$ cat config.mk
export PLATFORM = asap7
export DESIGN_NAME = mc_alu
export DESIGN_NICKNAME = d
export VERILOG_FILES = /design/src/rtl/mc_alu.sv
export SDC_FILE = /design/constraint.sdc
export NUM_CORES = 1
export LEC_CHECK = 0
export ABC_AREA = 1
export BUFFER_PORTS_ARGS = -buffer_cell BUFx2_ASAP7_75t_R
export CAP_MARGIN = 20
export CORE_ASPECT_RATIO = 1.25
export CORE_MARGIN = 1
export CORE_UTILIZATION = 57
export CORNER = TC
export DETAILED_ROUTE_END_ITERATION = 10
export GPL_TIMING_DRIVEN = 0
export PLACE_DENSITY_LB_ADDON = 0.12
export SLEW_MARGIN = 10
export SYNTH_ARGS = -nofsm -noshare
export SYNTH_HDL_FRONTEND = slang
export SYNTH_SLANG_ARGS = --single-unit
$ cat constraint.sdc
# times in ps, capacitances in fF
create_clock -name CLK -period 385 [get_ports CLK]
set_input_delay 57.75 -clock CLK [delete_from_list [all_inputs] [get_ports CLK]]
set_output_delay 57.75 -clock CLK [all_outputs]
set_load 0.5 [all_outputs]
$ cat src/rtl/mc_alu.sv
// rtl/mc_alu.sv - ALU with single-cycle logic ops and a shift-add multi-cycle multiplier
module mc_alu #(
    parameter int DATA_WIDTH = 32,
    parameter int OPRN_WIDTH = 6
) (
    input  logic                  CLK,
    input  logic                  RST,
    input  logic                  START,
    input  logic [OPRN_WIDTH-1:0] OPRN,
    input  logic [DATA_WIDTH-1:0] OP1,
    input  logic [DATA_WIDTH-1:0] OP2,
    output logic [DATA_WIDTH-1:0] RESULT,
    output logic                  DONE,
    output logic                  BUSY,
    output logic                  ERR
);

    localparam logic [OPRN_WIDTH-1:0] OP_ADD = OPRN_WIDTH'(1);
    localparam logic [OPRN_WIDTH-1:0] OP_SUB = OPRN_WIDTH'(2);
    localparam logic [OPRN_WIDTH-1:0] OP_MUL = OPRN_WIDTH'(3);
    localparam logic [OPRN_WIDTH-1:0] OP_SRL = OPRN_WIDTH'(4);
    localparam logic [OPRN_WIDTH-1:0] OP_SLL = OPRN_WIDTH'(5);
    localparam logic [OPRN_WIDTH-1:0] OP_AND = OPRN_WIDTH'(6);
    localparam logic [OPRN_WIDTH-1:0] OP_OR  = OPRN_WIDTH'(7);
    localparam logic [OPRN_WIDTH-1:0] OP_NOR = OPRN_WIDTH'(8);
    localparam logic [OPRN_WIDTH-1:0] OP_SLT = OPRN_WIDTH'(9);

    // Counter value of the last shift-add step; one step per operand bit.
    localparam logic [5:0] LAST_ITER = 6'(DATA_WIDTH - 1);

    typedef enum logic {
        IDLE,
        MUL
    } state_t;

    state_t                  state;
    logic [DATA_WIDTH-1:0]   mcand;
    logic [DATA_WIDTH-1:0]   mplier;
    logic [DATA_WIDTH-1:0]   acc;
    logic [5:0]              count;
    logic [DATA_WIDTH-1:0]   alu_res;
    logic                    alu_err;
    logic [DATA_WIDTH-1:0]   partial;

    // Single-cycle datapath; mul is handled by the sequencer, so it yields no error here.
    always_comb begin
        alu_res = '0;
        alu_err = 1'b0;
        case (OPRN)
            OP_ADD: alu_res = OP1 + OP2;
            OP_SUB: alu_res = OP1 - OP2;
            OP_MUL: alu_res = '0;
            OP_SRL: alu_res = OP1 >> OP2;
            OP_SLL: alu_res = OP1 << OP2;
            OP_AND: alu_res = OP1 & OP2;
            OP_OR:  alu_res = OP1 | OP2;
            OP_NOR: alu_res = ~(OP1 | OP2);
            OP_SLT: alu_res[0] = (OP1 < OP2);
            default: begin
                alu_res = '0;
                alu_err = 1'b1;
            end
        endcase
    end

    // Partial product contributed by the current multiplier bit.
    always_comb begin
        partial = mplier[0] ? mcand : '0;
    end

    // Control FSM: single-cycle ops complete from IDLE, mul iterates in MUL.
    always_ff @(posedge CLK) begin
        if (!RST) begin
            state  <= IDLE;
            RESULT <= '0;
            DONE   <= 1'b0;
            BUSY   <= 1'b0;
            ERR    <= 1'b0;
            mcand  <= '0;
            mplier <= '0;
            acc    <= '0;
            count  <= '0;
        end else begin
            DONE <= 1'b0;
            case (state)
                IDLE: begin
                    if (START) begin
                        if (OPRN == OP_MUL) begin
                            mcand  <= OP1;
                            mplier <= OP2;
                            acc    <= '0;
                            count  <= '0;
                            BUSY   <= 1'b1;
                            state  <= MUL;
                        end else begin
                            RESULT <= alu_res;
                            ERR    <= alu_err;
                            DONE   <= 1'b1;
                        end
                    end
                end
                MUL: begin
                    acc    <= acc + partial;
                    mcand  <= mcand << 1;
                    mplier <= mplier >> 1;
                    count  <= count + 6'd1;
                    if (count == LAST_ITER) begin
                        RESULT <= acc + partial;
                        ERR    <= 1'b0;
                        DONE   <= 1'b1;
                        BUSY   <= 1'b0;
                        state  <= IDLE;
                    end
                end
                default: state <= IDLE;
            endcase
        end
    end

endmodule

; Word level (Yosys, flattened, before mapping)
; Cells that the tools add are included.
[totals]
mem_bits_rw = 0
rom_bits = 0
memories = 0
latch_bits = 0
regBits = 138
[op_classes]
eq_ne = 14
reduce_logical = 4
add_sub_neg = 4
mux = 35
multipliers = 0
order_cmp = 1
n_div = 0
bitwise_logic = 4
n_shift = 2
[op_table]
columns = op, count
row1 = $mux 32, 10
row2 = $pmux 32 s2, 4
row3 = $pmux 31 s7, 1
row4 = $add 32x32->32, 2
row5 = $and 32x32->32, 1
row6 = $lt 32x32->1, 1
row7 = $not 32->32, 1
row8 = $or 32x32->32, 1
row9 = $shl 32x32->32, 1
row10 = $shr 32x32->32, 1
row11 = $sub 32x32->32, 1
row12 = $eq 6x3->1 const B, 4
row13 = $eq 6x2->1 const B, 2
row14 = $eq 6x4->1 const B, 2
row15 = $mux 1, 12
row16 = $mux 6, 2
row17 = $pmux 6 s2, 1
row18 = $reduce_or 9->1, 1
row19 = $pmux 1 s2, 4
row20 = $pmux 1 s8, 1
row21 = $add 6x1->6 const B, 1
row22 = $eq 6x1->1 const B, 1
row23 = $eq 6x5->1 const B, 1
row24 = $ne 2x2->1 const B, 3
row25 = 4 further kinds, 5

; Depth between registers and ports, before layout
; Gate-level depths: netlist of run 1.
[logic_depth]
ltp_word = 6
depth_mapped = 19

; Least setup slack after synthesis of run 1
; No wires, ideal clock.
[synth_path]
path_type = register to register
start = register mplier[0]
end = register acc[26]
synth_period_minus_slack_ps = 440.3
path_slack_ps = -55.3
n_path_buf = 3
arrival_time_ps = 425.6
setup_ps = 14.8
stages_incl_launch_ff = 17
path_cell_list = DFFHQNx1 -> BUFx12f -> BUFx12f -> OR3x1 -> BUFx2 -> FAx1 -> INVx1 -> OR3x1 -> NAND2x1 -> AO21x2 -> AOI21x1 -> INVx2 -> AOI211x1 -> XOR2x1 -> NOR2x1 -> AO21x1 -> AND2x4
[synth_via]
elab_chain_cells = 3
[synth_rtl]
columns = element, line
row1 = from (decl), 38  ; logic [DATA_WIDTH-1:0] mplier;
row2 = from (signal assigned), 105  ; mplier <= mplier >> 1;
row3 = $mux 32, 68  ; partial = mplier[0] ? mcand : '0;
row4 = $add 32x32->32, 103  ; acc <= acc + partial;
row5 = $pmux 32 s2, 85  ; case (state)
row6 = to (signal assigned), 103
row7 = to (decl), 39  ; logic [DATA_WIDTH-1:0] acc;
; No other way between the ends.
; A chain may end at the register's enable or synchronous reset.

; Final worst setup path of run 1
[layout_path]
start = register mplier[0]
end = register acc[31]
; Same word-level chain as after synthesis.

==> flow_metrics.py, run 1 <==
metrics = {
    "status": {
        "status": "finished, violations left",
        "violations": "setup timing",
    },
    "floorplan": {
        "rows": 93,
        "core_um2": 506,
        "start_util_pct": 57.4,
        "die_area_um2": 604,
        "io_pins": 108,
        "die_y_um": 27.2,
        "die_x_um": 22.2,
    },
    "detailed_routing": {
        "m4WireLength_mm": 1.26,
        "postRouteAntennaNets": 0,
        "wl_m2_mm": 2.91,
        "drt_wl_total_mm": 10.2,
        "drtPass1Iterations": 4,
        "drt-wirelength-per-cell_um": 3.24,
        "vias_per_cell": 8.48,
        "dr_total_vias": 26600,
        "drcViolationCount": 0,
        "route.m3.wl_mm": 5.20,
        "drt_iter0_markers": 443,
    },
    "synthesis": {
        "syn_area_per_cell_um2": 0.104,
        "yosys_warnings": 1,
        "synth-async-reset-ratio_pct": 0,
        "syn_nets": 2881,
        "ys_top_cells_by_count": "INVx1 (376), NOR2x1 (305), AOI21x1 (276), AO21x1 (268), OAI21x1 (243)",
        "yosys.area.top_type_share_pct": 13.9,
        "ys.flop_type": "DFFHQNx1",
        "netlist_area_um2": 290,
        "netlist-cell-type-count": 50,
        "yosysTopAreaCell": "DFFHQNx1",
        "synthCells": 2805,
        "synth_area_leaders": "DFFHQNx1 (14%), AOI21x1 (11%), OAI21x1 (9.8%), NOR2x1 (9.2%), AO21x1 (8.1%)",
        "synth.most_common_cell": "INVx1",
        "ys_seq_area_share_pct": 13.9,
        "synth_seq_cells": 138,
    },
    "place": {
        "hpwl_mm": 8.31,
        "gp_congestion": 0.712,
        "portBuffers": 70,
        "dpl.cell_count": 3061,
        "place_ws_ps": -110,
        "place_area_um2": 302,
    },
    "grt": {
        "m2_usage_pct": 37.6,
        "gr-total-overflow": 0,
        "grt_pass1_wl_mm": 14.2,
        "busiest_layer": "M3",
        "grt_pass1_vias": 23500,
        "grt_util_m4_pct": 5.63,
        "grt_usage_pct": 19.9,
        "grt_start_max_net_pins": 17,
        "grt_use_m3_pct": 43.6,
    },
    "setup_path": {
        "worstSetupEndpointType": "flop",
        "crit_path_end": "acc[31]$_SDFFE_PN0P_",
        "required_ps": 445,
        "crit-reg2reg-launch": "mplier[0]$_SDFFE_PN0P_",
        "startpoint_type": "flop",
        "r2r_setup_slack_ps": -67,
        "arrival_ps": 513,
        "worstSetupStartpoint": "mplier[0]$_SDFFE_PN0P_",
        "cp_max_fo": 10,
        "path_class": "flop to flop",
        "r2r_end": "acc[31]$_SDFFE_PN0P_",
        "worstRegToRegCells": 19,
    },
    "timing": {
        "setup_ws_ps": -67.4,
        "whs_ps": 22.2,
        "fmaxAchievable_ghz": 2.21,
        "fin_skew_ps": 9.27,
        "finalCriticalPeriod_ps": 452,
        "setup_viol": 47,
        "rsz0062_at_grt": "true",
        "setup_tns_ps": -2210,
        "hold_violations": 0,
        "slew_violations": 0,
        "tightest_slew_ps": 113,
        "period_share_pct": 118,
        "relSlewSlack_pct": 64.7,
    },
    "cts": {
        "cts_root_buffer": "BUFx8",
        "cts_made_buffers": 17,
        "clkTransAtPathRegs_ps": 16,
        "cts_hold_buf": 0,
        "cts.sinks": 138,
        "cts_tree": "built",
        "clk_path_buf_depth": 2,
        "clk_latency_ps": 82,
        "cts-htree-levels": 4,
    },
    "finish": {
        "syn_to_final_growth_pct": 9.31,
        "nets": 3014,
        "nFillCells": 2930,
        "diodes": 0,
        "utilization_pct": 62.8,
        "design_area_um2": 317,
        "drive_above_1_share_pct": 28.2,
        "final_cells": 3137,
    },
    "pwr": {
        "vdd_drop_max_mv": 4.43,
        "p_per_area_nw_per_um2": 4750,
        "power.leakage_nw": 307,
        "finalPower_mw": 1.51,
    },
    "min_path": {
        "min_from": "RST",
        "hold_class": "primary input to flop",
    },
    "flow_run": {
        "max_cap_viol_count": 0,
    },
}
power by group:
group          internal (mW)  switching (mW)  leakage (nW)
combinational          0.156           0.294           265
clock                  0.371           0.245          12.0
sequential             0.436         0.00426          30.4
cell families after synthesis:
group | after synthesis | share of synthesized area (%)
and+or+nand+nor | 987 | 32.1
DFF | 138 | 13.9
xor gates and xnor gates | 39 | 2.16
adders and majority gates | 7 | 0.392
buffers and inverters | 558 | 10.7
AOI/OAI and AO/OA | 1076 | 40.8
placed cells by master, fill, tap and decap left out, types with 9 or more instances in the layout:
cell	count
OR2x2	21
INVx2	24
BUFx3	73
NAND3x2	11
BUFx2	197
AO32x1	11
XOR2x2	28
AO221x1	30
AND3x1	89
AOI21x1	276
OR4x1	12
INVx1	359
OAI21x1	243
NAND2x2	15
NAND2x1	198
NAND3x1	60
NOR2x2	10
AOI211x1	11
AND2x2	198
AO21x1	267
NOR2x1	299
BUFx16f	16
AO22x1	46
XNOR2x2	9
OR3x1	49
OA21x2	163
DFFHQNx1	138
critical path: stages, from the launching register on:
cell,delay (ps)
DFFHQNx1,52
BUFx12,31
BUFx6f,21
INVx6,12
BUFx12f,19
AO21x1,22
NAND2x1,16
BUFx3,24
AO21x1,23
OAI21x1,20
NAND2x1,18
NAND2x2,17
NAND2x2,12
NAND2x2,17
NAND2x1,13
OAI21x1,25
AO21x1,31
OR2x2,25
NAND2x1,11
AOI21x1,12
flip-flops by register name (all words and copies together), names as in the netlist:
| signal | flops |
|---|---|
| RESULT | 32 |
| acc | 32 |
| mcand | 32 |
| mplier | 32 |
| count | 6 |
| BUSY | 1 |
| DONE | 1 |
| ERR | 1 |
| state | 1 |
worst min path at each step:
stage / endpoint / cells after the start
final: ERR$_SDFFE_PN0P_ / 3
after global routing: ERR$_SDFFE_PN0P_ / 3
after CTS: ERR$_SDFFE_PN0P_ / 3
after detailed placement: RESULT[18]$_SDFFE_PN0P_ / 2
after global placement: RESULT[6]$_SDFFE_PN0P_ / 2
after floorplan: ERR$_SDFFE_PN0P_ / 2
final cells by class:
cell class | count | area (µm²) | area share [%]
multi-input cells | 2109 | 222 | 69.8
flip-flops and latches | 138 | 40.2 | 12.7
inverters | 384 | 17.2 | 5.42
plain buffers | 172 | 14.2 | 4.48
repair buffers | 116 | 9.46 | 2.98
clock buffers | 19 | 6.18 | 1.95
well taps | 186 | 5.42 | 1.71
clock inverters | 13 | 3.05 | 0.960
timing repair:
| action | 4_1_cts | 5_1_grt |
|---|---|---|
| setup buffers | 17 | 27 |
| pin swaps | 35 | 40 |
| gates resized for setup | 19 | 36 |
| setup endpoints to repair | 42 | 55 |
| cloned | 0 | 2 |
routing by layer:
layer,vias to the layer above,part of all wire (%)
M1,9632,-
M2,14300,29
M3,2235,51
M4,410,12
M5,12,7.3
M6,6,0.039
M7,-,0.45
Power figures use the tool's default switching activity.
==> inputs of run 2 (changes only) <==
--- a/config.mk
+++ b/config.mk
@@ -5,7 +5,6 @@
 export SDC_FILE = /design/constraint.sdc
 export NUM_CORES = 1
 export LEC_CHECK = 0
-export ABC_AREA = 1
 export BUFFER_PORTS_ARGS = -buffer_cell BUFx2_ASAP7_75t_R
 export CAP_MARGIN = 20
 export CORE_ASPECT_RATIO = 1.25
==> flow_metrics.py, run 2 <==
metrics = {
    "floorplan": {
        "die_y_um": 26.8,
        "io_pins": 108,
        "die_area_um2": 587,
        "rows": 91,
        "start_util_pct": 57.8,
        "core_um2": 487,
        "die_x_um": 21.9,
    },
    "detailed_routing": {
        "drtPass1Iterations": 5,
        "vias_per_cell": 9.36,
        "m4WireLength_mm": 1.46,
        "route.m3.wl_mm": 5.11,
        "top_layer_used": "M7",
        "dr_total_vias": 27000,
        "postRouteAntennaNets": 0,
        "drt-wirelength-per-cell_um": 3.58,
        "drt_wl_total_mm": 10.3,
        "drcViolationCount": 0,
        "drt_iter0_markers": 699,
        "wl_m2_mm": 2.78,
    },
    "grt": {
        "gr-total-overflow": 0,
        "grt_pass1_wl_mm": 14.3,
        "grt_usage_pct": 20.3,
        "grt_pass1_vias": 23200,
        "grt_start_max_net_pins": 17,
    },
    "place": {
        "portBuffers": 69,
        "hpwl_mm": 8.20,
        "dpl.cell_count": 2782,
        "gp_congestion": 0.742,
        "place_ws_ps": -272,
    },
    "timing": {
        "hold_violations": 0,
        "slew_violations": 0,
        "fmaxAchievable_ghz": 1.77,
        "tightest_slew_ps": 89.9,
        "period_share_pct": 146,
        "finalCriticalPeriod_ps": 564,
        "setup_ws_ps": -179,
        "relSlewSlack_pct": 71.9,
        "whs_ps": 23.3,
        "setup_viol": 56,
        "fin_skew_ps": 11.0,
        "rsz0062_at_grt": "true",
    },
    "finish": {
        "final_cell_mix": "BUFx2 (259), NOR2x1 (210), OA21x2 (197)",
        "final_common_cell": "BUFx2",
        "final_cells": 2887,
        "ff_latch_area_um2": 40.3,
        "multiInputGateArea_um2": 216,
        "diodes": 0,
        "syn_to_final_growth_pct": 10.8,
        "nFillCells": 2717,
        "nets": 2768,
        "drive_above_1_share_pct": 48.8,
    },
    "synthesis": {
        "ys.flop_type": "DFFHQNx1",
        "netlist_area_um2": 281,
        "yosys.area.top_type_share_pct": 14.3,
        "ys_seq_area_share_pct": 14.3,
        "yosys_warnings": 1,
        "netlist-cell-type-count": 44,
        "synth.most_common_cell": "BUFx2",
        "synth_seq_cells": 138,
        "yosysTopAreaCell": "DFFHQNx1",
        "ys_top_cells_by_count": "BUFx2 (220), NOR2x1 (214), OA21x2 (197), OA211x2 (188), AO21x1 (185)",
        "synth-async-reset-ratio_pct": 0,
        "synth_area_leaders": "DFFHQNx1 (14%), OA211x2 (7.8%), OA21x2 (7.1%), NOR2x1 (6.7%), AO21x1 (5.8%)",
        "syn_area_per_cell_um2": 0.111,
        "syn_nets": 2607,
        "synthCells": 2531,
    },
    "min_path": {
        "hold_class": "primary input to flop",
        "min_from": "OP2[31]",
        "hold_path_depth": 2,
        "holdPathEnd": "mplier[31]$_SDFFE_PN0P_",
    },
    "setup_path": {
        "cp_max_fo": 4,
        "cp.depth": 16,
        "worstSetupStartpoint": "mplier[0]$_SDFFE_PN0P_",
        "crit-reg2reg-launch": "mplier[0]$_SDFFE_PN0P_",
        "cp_slowest_stage_delay_ps": 59,
        "required_ps": 452,
        "path_buf_inv": 4,
        "path_cells": "BUFx6f, BUFx12f, BUFx12f, BUFx12f, OR3x1, FAx1, OA211x2, AO221x1, OA211x2, OA211x2, OR4x1, OA211x2, OR3x1, XOR2x2, AND2x4, OA21x2",
        "r2r_end": "RESULT[30]$_SDFFE_PN0P_",
        "worstSetupEndpointType": "flop",
        "path_class": "flop to flop",
        "startpoint_type": "flop",
        "worstRegToRegCells": 16,
        "arrival_ps": 630,
        "crit_top_cell": "OA211x2",
        "r2r_setup_slack_ps": -179,
        "crit_slowest_cell": "DFFHQNx2",
        "cp_top_family": "compound AO/OA/AOI/OAI gates",
    },
    "pwr": {
        "p_per_area_nw_per_um2": 4920,
        "power.leakage_nw": 312,
        "vdd_drop_max_mv": 3.52,
    },
    "cts": {
        "clkTransAtPathRegs_ps": 15,
        "clk_latency_ps": 85,
        "cts-htree-levels": 4,
        "cts_made_buffers": 17,
        "cts_root_buffer": "BUFx8",
        "cts.sinks": 138,
        "clk_path_buf_depth": 2,
        "cts_tree": "built",
    },
    "flow_run": {
        "max_cap_viol_count": 0,
    },
    "status": {
        "status": "finished, violations left",
        "violations": "setup timing",
    },
}
==> run 2: changes by cell type after synthesis, moves of 87 or more <==
cell and change:
NOR2x1 -91, OA211x2 +180, MAJx2 +87, AOI21x1 -211
INVx1 -206, OAI21x1 -175
==> run 2: per-stage QoR <==
stage	area (µm²)	utilization, %	setup TNS [ps]	total power [mW]
after floorplan	285	-	-4028	0.861
after global placement	295	60.6	-7418	0.951
after detailed placement	295	60.6	-7494	0.955
after CTS	309	63.4	-4500	1.51
after global routing	312	64.0	-5082	1.55
final	312	64.0	-4620	1.53
==> run 2: layer usage <==
layer	track usage, %	vias to the layer above
M1	-	9301
M2	37.4	14200
M3	43.2	2831
M4	6.86	609
M5	11.0	32
M6	0.171	8
M7	0.358	-
==> run 2: cells by family after synthesis <==
group           Yosys count  share of synthesized area, %
fa+ha+maj                94                          4.46
simple gates            847                          26.9
flops                   138                          14.3
compound gates          906                          37.6
buf+inv                 414                          9.18
xor+xnor                132                          7.53
==> run 2: worst max path at each step <==
stage | end | slack [ps]
2_1_floorplan | acc[30]$_SDFFE_PN0P_ | -199
3_3_place_gp | acc[30]$_SDFFE_PN0P_ | -270
3_5_place_dp | acc[30]$_SDFFE_PN0P_ | -272
4_1_cts | RESULT[30]$_SDFFE_PN0P_ | -196
5_1_grt | RESULT[30]$_SDFFE_PN0P_ | -193
6_report | RESULT[30]$_SDFFE_PN0P_ | -179
==> run 2: worst register-to-register path, stage delays in order (launching register included) <==
cell	delay (ps)
DFFHQNx2	59
BUFx6f	23
BUFx12f	20
BUFx12f	17
BUFx12f	18
OR3x1	24
FAx1	36
OA211x2	42
AO221x1	38
OA211x2	42
OA211x2	40
OR4x1	42
OA211x2	38
OR3x1	30
XOR2x2	36
AND2x4	20
OA21x2	21
==> run 2: power by group <==
part / internal [mW] / leakage [nW] / switching (mW)
Sequential: 0.437 / 30.4 / 0.00428
Clock: 0.338 / 10.7 / 0.229
Combinational: 0.232 / 271 / 0.292
Total: 1.01 / 312 / 0.526
==> run 2: timing repair <==
item | in CTS | in global routing
endpoints found under the setup margin | 56 | 59
gates cloned | 1 | 1
hold buffers | 0 | 0
setup buffers | 43 | 31
resized for setup | 47 | 9
pin swaps | 46 | 38
==> run 2: final cells by class <==
| type | count | share of cell area [%] |
|---|---|---|
| plain buffers | 240 | 6.94 |
| clock buffers | 21 | 1.88 |
| clock inverters | 11 | 0.594 |
| inverters | 171 | 2.41 |
| multi-input cells | 1979 | 69.4 |
| flip-flops and latches | 138 | 12.9 |
| well taps | 182 | 1.70 |
| repair buffers | 145 | 4.13 |
==> inputs of run 3 (changes only) <==
--- a/config.mk
+++ b/config.mk
@@ -14,6 +14,7 @@
 export DETAILED_ROUTE_END_ITERATION = 10
 export GPL_TIMING_DRIVEN = 0
 export PLACE_DENSITY_LB_ADDON = 0.12
+export SETUP_SLACK_MARGIN = 2.0
 export SLEW_MARGIN = 10
 export SYNTH_ARGS = -nofsm -noshare
 export SYNTH_HDL_FRONTEND = slang
==> flow_metrics.py, run 3 (synthesis results as in run 2) <==
metrics = {
    "status": {
        "status": "finished, violations left",
        "violations": "setup timing",
    },
    "timing": {
        "slew_violations": 0,
        "setup_viol": 57,
        "finalCriticalPeriod_ps": 576,
        "fin_skew_ps": 10.5,
        "setup_ws_ps": -191,
        "period_share_pct": 150,
        "fmaxAchievable_ghz": 1.74,
        "rsz0062_at_grt": "true",
        "tightest_slew_ps": 92.3,
        "relSlewSlack_pct": 71.2,
        "hold_violations": 0,
    },
    "cts": {
        "clk_path_buf_depth": 2,
        "clkTransAtPathRegs_ps": 16,
        "cts_tree": "built",
        "cts_made_buffers": 17,
        "cts.sinks": 138,
        "cts_root_buffer": "BUFx8",
        "clk_latency_ps": 85,
        "cts_hold_buf": 0,
        "cts-htree-levels": 4,
    },
    "setup_path": {
        "required_ps": 452,
        "cp_max_fo": 4,
        "startpoint_type": "flop",
        "r2r_end": "acc[30]$_SDFFE_PN0P_",
        "arrival_ps": 643,
        "worstSetupEndpointType": "flop",
        "worstRegToRegCells": 17,
        "r2r_setup_slack_ps": -191,
        "path_class": "flop to flop",
        "crit-reg2reg-launch": "mplier[0]$_SDFFE_PN0P_",
    },
    "detailed_routing": {
        "route.m3.wl_mm": 5.14,
        "drt_iter0_markers": 717,
        "drcViolationCount": 0,
        "wl_m2_mm": 2.80,
        "dr_total_vias": 27100,
        "drt-wirelength-per-cell_um": 3.63,
        "m4WireLength_mm": 1.47,
        "drtPass1Iterations": 5,
        "vias_per_cell": 9.44,
        "postRouteAntennaNets": 0,
        "drt_wl_total_mm": 10.4,
    },
    "grt": {
        "gr-total-overflow": 0,
        "grt_start_max_net_pins": 19,
        "grt_pass1_wl_mm": 14.5,
        "grt_usage_pct": 20.5,
        "grt_pass1_vias": 23200,
    },
    "place": {
        "gp_congestion": 0.746,
        "hpwl_mm": 8.26,
        "place_ws_ps": -270,
        "portBuffers": 69,
    },
    "min_path": {
        "hold_path_depth": 3,
        "min_from": "OP2[12]",
        "hold_class": "primary input to flop",
        "holdPathEnd": "mplier[12]$_SDFFE_PN0P_",
    },
    "finish": {
        "nFillCells": 2834,
        "ff_latch_area_um2": 40.3,
        "final_cell_mix": "BUFx2 (252), NOR2x1 (211), OA21x2 (197)",
        "drive_above_1_share_pct": 48.5,
        "final_common_cell": "BUFx2",
        "multiInputGateArea_um2": 216,
        "utilization_pct": 63.8,
        "diodes": 0,
        "syn_to_final_growth_pct": 10.4,
        "nets": 2751,
    },
    "flow_run": {
        "max_cap_viol_count": 0,
    },
    "pwr": {
        "p_per_area_nw_per_um2": 5200,
        "power.leakage_nw": 310,
        "finalPower_mw": 1.61,
        "vdd_drop_max_mv": 3.92,
    },
    "floorplan": {
        "die_y_um": 26.8,
        "start_util_pct": 57.8,
        "rows": 91,
        "core_um2": 487,
        "die_x_um": 21.9,
        "io_pins": 108,
        "die_area_um2": 587,
    },
}
run 3: cell types whose count changed in the layout (fill, tap and decap cells not counted), sizes merged:
cell     delta
INV         -2
BUF        -13
CKINVDC     -2
run 3: worst max-delay path: stages (launching register included):
cell	delay, ps
DFFHQNx2	59
BUFx6f	22
BUFx12f	18
BUFx12f	16
BUFx12f	16
BUFx12f	15
OR3x1	22
FAx1	35
OA211x2	41
AO221x1	36
OA211x2	39
OA211x2	41
OR4x1	44
OA211x2	40
OR3x1	30
XOR2x2	36
AND2x4	19
OA21x2	20
run 3: how the worst max path moves through the flow:
stage,end,cells after the start,start
finish,acc[30]$_SDFFE_PN0P_,17,mplier[0]$_SDFFE_PN0P_
global route,acc[30]$_SDFFE_PN0P_,17,mplier[0]$_SDFFE_PN0P_
CTS,acc[30]$_SDFFE_PN0P_,17,mplier[0]$_SDFFE_PN0P_
detailed placement,acc[30]$_SDFFE_PN0P_,18,mplier[0]$_SDFFE_PN0P_
global placement,acc[30]$_SDFFE_PN0P_,18,mplier[0]$_SDFFE_PN0P_
floorplan,acc[30]$_SDFFE_PN0P_,18,mplier[0]$_SDFFE_PN0P_
run 3: power breakdown:
| group | internal (mW) | switching (mW) | leakage [nW] |
|---|---|---|---|
| logic | 0.231 | 0.292 | 267 |
| registers | 0.437 | 0.00435 | 30.4 |
| clock network | 0.431 | 0.218 | 12.8 |
run 3: area by class of cell:
type	count	area share (%)
plain buffers	241	7.01
clock buffers	25	2.44
clock inverters	7	0.291
inverters	171	2.42
multi-input cells	1979	69.7
flip-flops and latches	138	13.0
well taps	182	1.71
repair buffers	127	3.50
run 3: through the flow:
step | instance area, µm² | cells | hold WS [ps] | setup TNS (ps)
floorplan | 285 | 2531 | 56.4 | -4028
global placement | 295 | 2782 | 58.6 | -7404
global route | 311 | 2870 | 23.8 | -5718
finish | 311 | 2870 | 23.0 | -5485
CTS | 309 | 2856 | 16.7 | -5432
detailed placement | 295 | 2782 | 58.2 | -7526
run 3: timing repair:
action | 4_1_cts | 5_1_grt
setup endpoints to repair | 57 | 59
hold endpoints to repair | 0 | 0
gates cloned | 0 | 0
pin swaps | 41 | 35
gates resized for setup | 47 | 17
setup buffers | 44 | 15
run 3: routing by layer:
layer  global-route usage (%)  part of all wire (%)  vias to the layer above
M5                       11.0                   8.9                       35
M3                       43.6                    49                     2845
M4                       6.55                    14                      599
M7                      0.565                  0.33                        -
M2                       38.2                    27                    14300
M1                          -                     -                     9267
M6                      0.192                  0.35                       10
